File: src/rtl/instr_fetch_unit.sv
`timescale 1ns/1ps
`default_nettype none
// ============================================================================
// Module      : instr_fetch_unit
// Description : Byte-serial fetch of 1/2-byte instructions into a one-entry
//               valid/ready output buffer; owns the PC and accepts redirects.
// Revision    : 1.0 - initial release
// ============================================================================
module instr_fetch_unit #(
    parameter int                ADDR_W   = 13,
    parameter logic [ADDR_W-1:0] RESET_PC = '0
) (
    input  logic              clk,
    input  logic              rst,
    input  logic              fetch_en,
    output logic              mem_req,
    output logic [ADDR_W-1:0] mem_addr,
    input  logic [7:0]        mem_rdata,
    input  logic              mem_ack,
    output logic              instr_valid,
    input  logic              instr_ready,
    output logic [7:0]        instr_op,
    output logic [7:0]        instr_tr,
    output logic              instr_len2,
    output logic [ADDR_W-1:0] instr_pc,
    input  logic              redirect_en,
    input  logic [ADDR_W-1:0] redirect_addr,
    output logic              busy
);

    localparam logic [ADDR_W-1:0] PC_ONE = {{(ADDR_W-1){1'b0}}, 1'b1};

    typedef enum logic [2:0] {
        S_IDLE  = 3'd0,
        S_REQ1  = 3'd1,
        S_REQ2  = 3'd2,
        S_HOLD  = 3'd3,
        S_DRAIN = 3'd4
    } state_t;

    state_t            state_q, state_d;
    logic [ADDR_W-1:0] pc_q, pc_d;
    logic [ADDR_W-1:0] drain_addr_q, drain_addr_d;
    logic [7:0]        pend_op_q, pend_op_d;
    logic [7:0]        pend_tr_q, pend_tr_d;
    logic              pend_len2_q, pend_len2_d;
    logic [ADDR_W-1:0] pend_pc_q, pend_pc_d;
    logic              valid_q, valid_d;
    logic [7:0]        op_q, op_d;
    logic [7:0]        tr_q, tr_d;
    logic              len2_q, len2_d;
    logic [ADDR_W-1:0] ipc_q, ipc_d;

    logic              done;
    logic [7:0]        done_op;
    logic [7:0]        done_tr;
    logic              done_len2;
    logic [ADDR_W-1:0] done_pc;

    logic transfer;
    logic buf_free;
    logic op_two_byte;

    assign transfer    = valid_q & instr_ready;
    assign buf_free    = ~valid_q | instr_ready;
    assign op_two_byte = ~mem_rdata[7] | (mem_rdata[7:5] == 3'b110);

    assign mem_req     = (state_q == S_REQ1) | (state_q == S_REQ2) | (state_q == S_DRAIN);
    assign mem_addr    = (state_q == S_DRAIN) ? drain_addr_q : pc_q;
    assign instr_valid = valid_q;
    assign instr_op    = op_q;
    assign instr_tr    = tr_q;
    assign instr_len2  = len2_q;
    assign instr_pc    = ipc_q;
    assign busy        = (state_q != S_IDLE) | valid_q;

    always_comb begin
        state_d      = state_q;
        pc_d         = pc_q;
        drain_addr_d = drain_addr_q;
        pend_op_d    = pend_op_q;
        pend_tr_d    = pend_tr_q;
        pend_len2_d  = pend_len2_q;
        pend_pc_d    = pend_pc_q;
        valid_d      = valid_q & ~transfer;
        op_d         = op_q;
        tr_d         = tr_q;
        len2_d       = len2_q;
        ipc_d        = ipc_q;
        done         = 1'b0;
        done_op      = pend_op_q;
        done_tr      = 8'h00;
        done_len2    = 1'b0;
        done_pc      = pend_pc_q;

        case (state_q)
            S_IDLE: begin
                if (fetch_en && buf_free) state_d = S_REQ1;
            end
            S_REQ1: begin
                if (mem_ack) begin
                    pend_op_d = mem_rdata;
                    pend_pc_d = pc_q;
                    pc_d      = pc_q + PC_ONE;
                    if (op_two_byte) begin
                        state_d = S_REQ2;
                    end else begin
                        done    = 1'b1;
                        done_op = mem_rdata;
                        done_pc = pc_q;
                    end
                end
            end
            S_REQ2: begin
                if (mem_ack) begin
                    pc_d      = pc_q + PC_ONE;
                    done      = 1'b1;
                    done_tr   = mem_rdata;
                    done_len2 = 1'b1;
                end
            end
            S_HOLD: begin
                if (transfer) begin
                    valid_d = 1'b1;
                    op_d    = pend_op_q;
                    tr_d    = pend_tr_q;
                    len2_d  = pend_len2_q;
                    ipc_d   = pend_pc_q;
                    state_d = fetch_en ? S_REQ1 : S_IDLE;
                end
            end
            S_DRAIN: begin
                if (mem_ack) state_d = fetch_en ? S_REQ1 : S_IDLE;
            end
            default: state_d = S_IDLE;
        endcase

        // A finished instruction that cannot enter the buffer parks in the pending slot.
        if (done) begin
            if (buf_free) begin
                valid_d = 1'b1;
                op_d    = done_op;
                tr_d    = done_tr;
                len2_d  = done_len2;
                ipc_d   = done_pc;
                state_d = fetch_en ? S_REQ1 : S_IDLE;
            end else begin
                pend_op_d   = done_op;
                pend_tr_d   = done_tr;
                pend_len2_d = done_len2;
                pend_pc_d   = done_pc;
                state_d     = S_HOLD;
            end
        end

        if (redirect_en) begin
            pc_d    = redirect_addr;
            valid_d = 1'b0;
            if (state_q == S_IDLE) begin
                state_d = S_IDLE;
            end else if (mem_req && !mem_ack) begin
                state_d      = S_DRAIN;
                drain_addr_d = mem_addr;
            end else begin
                state_d = fetch_en ? S_REQ1 : S_IDLE;
            end
        end
    end

    always_ff @(posedge clk or negedge rst) begin
        if (!rst) begin
            state_q      <= S_IDLE;
            pc_q         <= RESET_PC;
            drain_addr_q <= RESET_PC;
            pend_op_q    <= 8'h00;
            pend_tr_q    <= 8'h00;
            pend_len2_q  <= 1'b0;
            pend_pc_q    <= '0;
            valid_q      <= 1'b0;
            op_q         <= 8'h00;
            tr_q         <= 8'h00;
            len2_q       <= 1'b0;
            ipc_q        <= '0;
        end else begin
            state_q      <= state_d;
            pc_q         <= pc_d;
            drain_addr_q <= drain_addr_d;
            pend_op_q    <= pend_op_d;
            pend_tr_q    <= pend_tr_d;
            pend_len2_q  <= pend_len2_d;
            pend_pc_q    <= pend_pc_d;
            valid_q      <= valid_d;
            op_q         <= op_d;
            tr_q         <= tr_d;
            len2_q       <= len2_d;
            ipc_q        <= ipc_d;
        end
    end

endmodule
`default_nettype wire

File: config.mk
export PLATFORM = asap7
export DESIGN_NAME = instr_fetch_unit
export DESIGN_NICKNAME = d
export VERILOG_FILES = /design/src/rtl/instr_fetch_unit.sv
export SDC_FILE = /design/constraint.sdc
export NUM_CORES = 1
export LEC_CHECK = 0
export ABC_AREA = 0
export BUFFER_PORTS_ARGS = -buffer_cell BUFx4_ASAP7_75t_R
export CORE_AREA = 1.5 1.5 14.3 14.5
export CORNER = TC
export CTS_CLUSTER_SIZE = 30
export DETAILED_ROUTE_END_ITERATION = 10
export DIE_AREA = 0 0 15.8 16
export PLACE_DENSITY_LB_ADDON = 0.2
export SLEW_MARGIN = 30
export SYNTH_ARGS = -nofsm -noshare
export SYNTH_HDL_FRONTEND = slang
export SYNTH_SLANG_ARGS = --single-unit
export TNS_END_PERCENT = 5
File: constraint.sdc
# times in ps, capacitances in fF
create_clock -name clk -period 320 [get_ports clk]
set_clock_uncertainty 15 [all_clocks]
set_input_delay 32 -clock clk [delete_from_list [all_inputs] [get_ports clk]]
set_output_delay 32 -clock clk [all_outputs]
set_load 1 [all_outputs]
==> impl_summary.txt <==
----------------------------------------------------
[Worst setup path]
  Category of the most critical setup path ... reg -> out
  Crit Reg-Reg Endpoint ... pc_q[8]
  Req. time, crit path ... 273 ps
  Worst reg2reg path depth ... 6
  CP Max Fanout ... 5
  Startpoint types ... flip-flop
  Startpoint of the most critical register-to-register path ... pc_q[2]
  Setup crit end kind ... output pin
  FF-to-FF setup slack ... 12 ps
  Data arrival time at the worst-slack endpoint ... approximately 280 ps

[GRT]
  Wire length of the first global-routing pass ... 2610 um
  Maximum number of pins on one net before global-route repair ... 41
  Aggregate global routing overflow ... 0
  M3 usage in global routing ... 15.0%
  GRT Total Usage ... under 10%
  Grt M4 use ... 2.19%
  GR Layer Usage M2 ... around a fifth
  Peak-usage layer in the global routing report ... M2
  Via count of the first global-routing pass ... 5042

[Logic synthesis]
  Sequential-to-total area share from yosys stat ... 47.1%
  Async set or reset register ratio after synthesis ... 100%
  Area of the mapped netlist ... between 70 and 80 sq um
  Synthesized instance count ... slightly above 500
  Most instantiated flip-flop cell in the synthesis netlist ... DFFASRHQNx1_ASAP7_75t_R
  Distinct cells, synth ... 32
  Synthesized area divided by synthesized cell count ... 0.143 sq um
  #FFs+latches synth ... 90
  Syn. warnings ... 1

[Placement]
  Setup slack after placement ... around 13 ps
  Placer congestion estimate ... between 0.5 and 0.6
  Placed standard-cell area ... slightly below 90 sq um
  HPWL after DPL ... 1150 um
  Port Buffer Count ... between 70 and 80

[Power]
  Relative contribution of sequential cells to total power ... 37.5%
  Max rail drop VDD ... approximately 3.8 mV
  Standby leakage power ... between 60 and 70 nW
  Design internal power ... slightly above 1 mW
  Power density over the cells ... 17200 nW/um^2
  Comb pwr share ... about 50%
  Switching share of power ... about a third
  Clk pwr share ... ~13%
  Net switching power ... about 0.56 mW

[Timing]
  Final critical delay including setup and external delays ... 322 ps
  Final-report max-slew violation count ... 0
  Count of endpoints failing hold in the final timing report ... 0
  Max-slew headroom at the worst pin ... approximately 41%
  Final setup fails ... 6
  RSZ-0062 raised after global routing ... yes
  Ratio of final minimum period to clock period ... 101%
  Achievable Freq ... 3.10 GHz
  Worst path setup slack after routing ... -2.36 ps
  Worst-Margin Slew ... 189 ps

[Clock network]
  TritonCTS clock tree ... built
  Buffers from clock root to sink, at most ... 2
  Clock transition at path regs ... approximately 25 ps
  Number of buffers added by the clock tree synthesis step ... 9
  Number of clock sinks seen by CTS ... 90
  CTS HTree Levels ... 3
  CTS root buffer ... BUFx4_ASAP7_75t_R
  Worst skew pair latency ... approximately 65 ps

[Floorplan]
  Starting utilization of the core area ... roughly 45%
  Number of placement rows ... between 40 and 50
  Die Height ... approximately 16 um
  I/O Pins ... 73
  Total die area ... 253 sq um
  Core Area ... roughly 160 sq um
  DIE WIDTH ... between 15 and 20 um

[Final layout]
  Layout filler cell count ... between 800 and 900
  Ant diodes ... 0
  Top library cells by usage in the layout, fill and taps aside ... DFFASRHQNx1_ASAP7_75t_R (90), TIEHIx1_ASAP7_75t_R (90), BUFx4_ASAP7_75t_R (68)
  Synthesis-to-finish area growth ... 28.6%
  Proportion of layout cells with a drive suffix above 1 ... 37.3%
  Finished Cell Area ... 93.1 sq um
  Nets ... between 700 and 800

[Routing]
  Number of violations reported at the end of detailed-routing iteration 0 ... 110
  Vias per cell ... 6.78
  Mean routed wirelength per cell ... 1.98 um
  M4 WL ... 156 um
  Routed length on M2 ... between 600 and 700 um
  Antenna-violating nets left ... 0
  Number of detailed-route iterations in the first pass ... 4
  Drc violations ... 0
  Drt total wl ... roughly 1600 um
  Routed M3 length ... 786 um
  Total via count after detailed routing ... between 5000 and 6000

[Outcome]
  Result of the run ... finished, violations left
  Violated checks ... negative setup slack

[Worst hold path]
  Class of the most critical hold timing path ... in -> async

[Flow run]
  Max-cap violations ... 0

----------------------------------------------------
## how the worst max path moves through the flow
stage          cells past startpoint   startpoint  slack (ps)     endpoint
4_1_cts                            7   state_q[0]          -7  mem_addr[1]
3_3_place_gp                       5   state_q[1]          19   state_q[1]
3_5_place_dp                       5   state_q[1]          13   state_q[1]
6_report                           7   state_q[0]          -2  mem_addr[0]
2_1_floorplan                      8  instr_valid          -6  instr_op[0]
5_1_grt                            7   state_q[0]         -14  mem_addr[0]
## routing by layer
| metal | up-vias | share of wire [%] |
|---|---|---|
| M4 | 62 | 9.6 |
| M6 | 0 | 0 |
| M2 | 3081 | 39 |
| M3 | 346 | 48 |
| M5 | 0 | 3.0 |
| M7 | - | 0 |
| M1 | 2074 | - |
## logic make-up after synthesis
group	count (synthesis)	synth area share [%]
XOR/XNOR	8	1.77
buffers and inverters	99	7.80
AO/OA/AOI/OAI	145	22.8
AND/OR/NAND/NOR	162	20.5
flip-flops	90	47.1
other	1	0.0604
## through the flow
step,util [%],setup TNS (ps),total power [mW],hold slack [ps],cells
global placement,53.5,0,1.35,39.9,754
detailed placement,53.5,0,1.36,40.4,754
global route,57.6,-174,1.66,0.182,821
CTS,57.4,-72.9,1.61,0.982,819
floorplan,-,-93.8,1.13,-4.16,594
finish,57.6,-10.6,1.60,2.37,821
## power by group through the flow
stage | registers (mW) | logic [mW] | clock network (mW)
2_1_floorplan | 0.603 | 0.527 | 0
3_3_place_gp | 0.611 | 0.739 | 0
3_5_place_dp | 0.615 | 0.746 | 0
4_1_cts | 0.603 | 0.801 | 0.203
5_1_grt | 0.611 | 0.843 | 0.211
6_report | 0.602 | 0.801 | 0.200
## layout make-up
type	instances	area [sq um]	share of cell area [%]
well taps	94	2.74	2.94
clock inverters	1	0.0875	0.0940
tie cells	90	3.94	4.23
repair buffers	157	15.0	16.1
flip-flops and latches	90	34.1	36.7
inverters	60	2.62	2.82
clock buffers	14	1.62	1.74
multi-input cells	315	33.0	35.4
## synthesized netlist by cell type, drive strengths merged (2+ instances only)
library cell,number,area (sq um)
OA211,7,0.816
XOR2,7,1.12
NAND2,45,3.94
OAI21,18,2.10
AND5,2,0.233
OR2,15,1.31
AND2,27,2.36
AO21,32,2.80
OR4,5,0.510
OR5,4,0.467
AOI21,21,2.45
OA21,34,3.47
BUF,39,3.02
AOI221,7,1.43
AND3,5,0.437
DFFASRHQN,90,34.1
INV,60,2.62
AND4,21,2.14
NOR2,15,1.31
AO31,2,0.467
AO32,20,2.35
OR3,22,1.92
## critical path, cell delays in order (launching register included)
cell and delay [ps]:
DFFASRHQNx1_ASAP7_75t_R 68, BUFx6f_ASAP7_75t_R 25, NAND2x2_ASAP7_75t_R 13, NOR2x2_ASAP7_75t_R 19, BUFx6f_ASAP7_75t_R 24, AND2x2_ASAP7_75t_R 20, AOI21x1_ASAP7_75t_R 17, BUFx4f_ASAP7_75t_R 22
## what timing repair did
| item | in CTS | in global routing |
|---|---|---|
| endpoints found under the hold margin | 79 | 1 |
| setup buffers | 5 | 1 |
| hold buffers | 42 | 1 |
| pin swaps | 0 | 2 |
| endpoints found under the setup margin | 14 | 67 |
| gates resized for setup | 32 | 1 |
| gates cloned | 3 | 0 |
## state kept, by name, summed over array words and instances (netlist names), 3 cells and up
register / flops
instr_pc: 13
pend_pc_q: 13
instr_op: 8
instr_tr: 8
state_q: 3
pend_tr_q: 8
pc_q: 13
drain_addr_q: 13
pend_op_q: 8
Note: power is estimated with default switching activity, not from simulation.
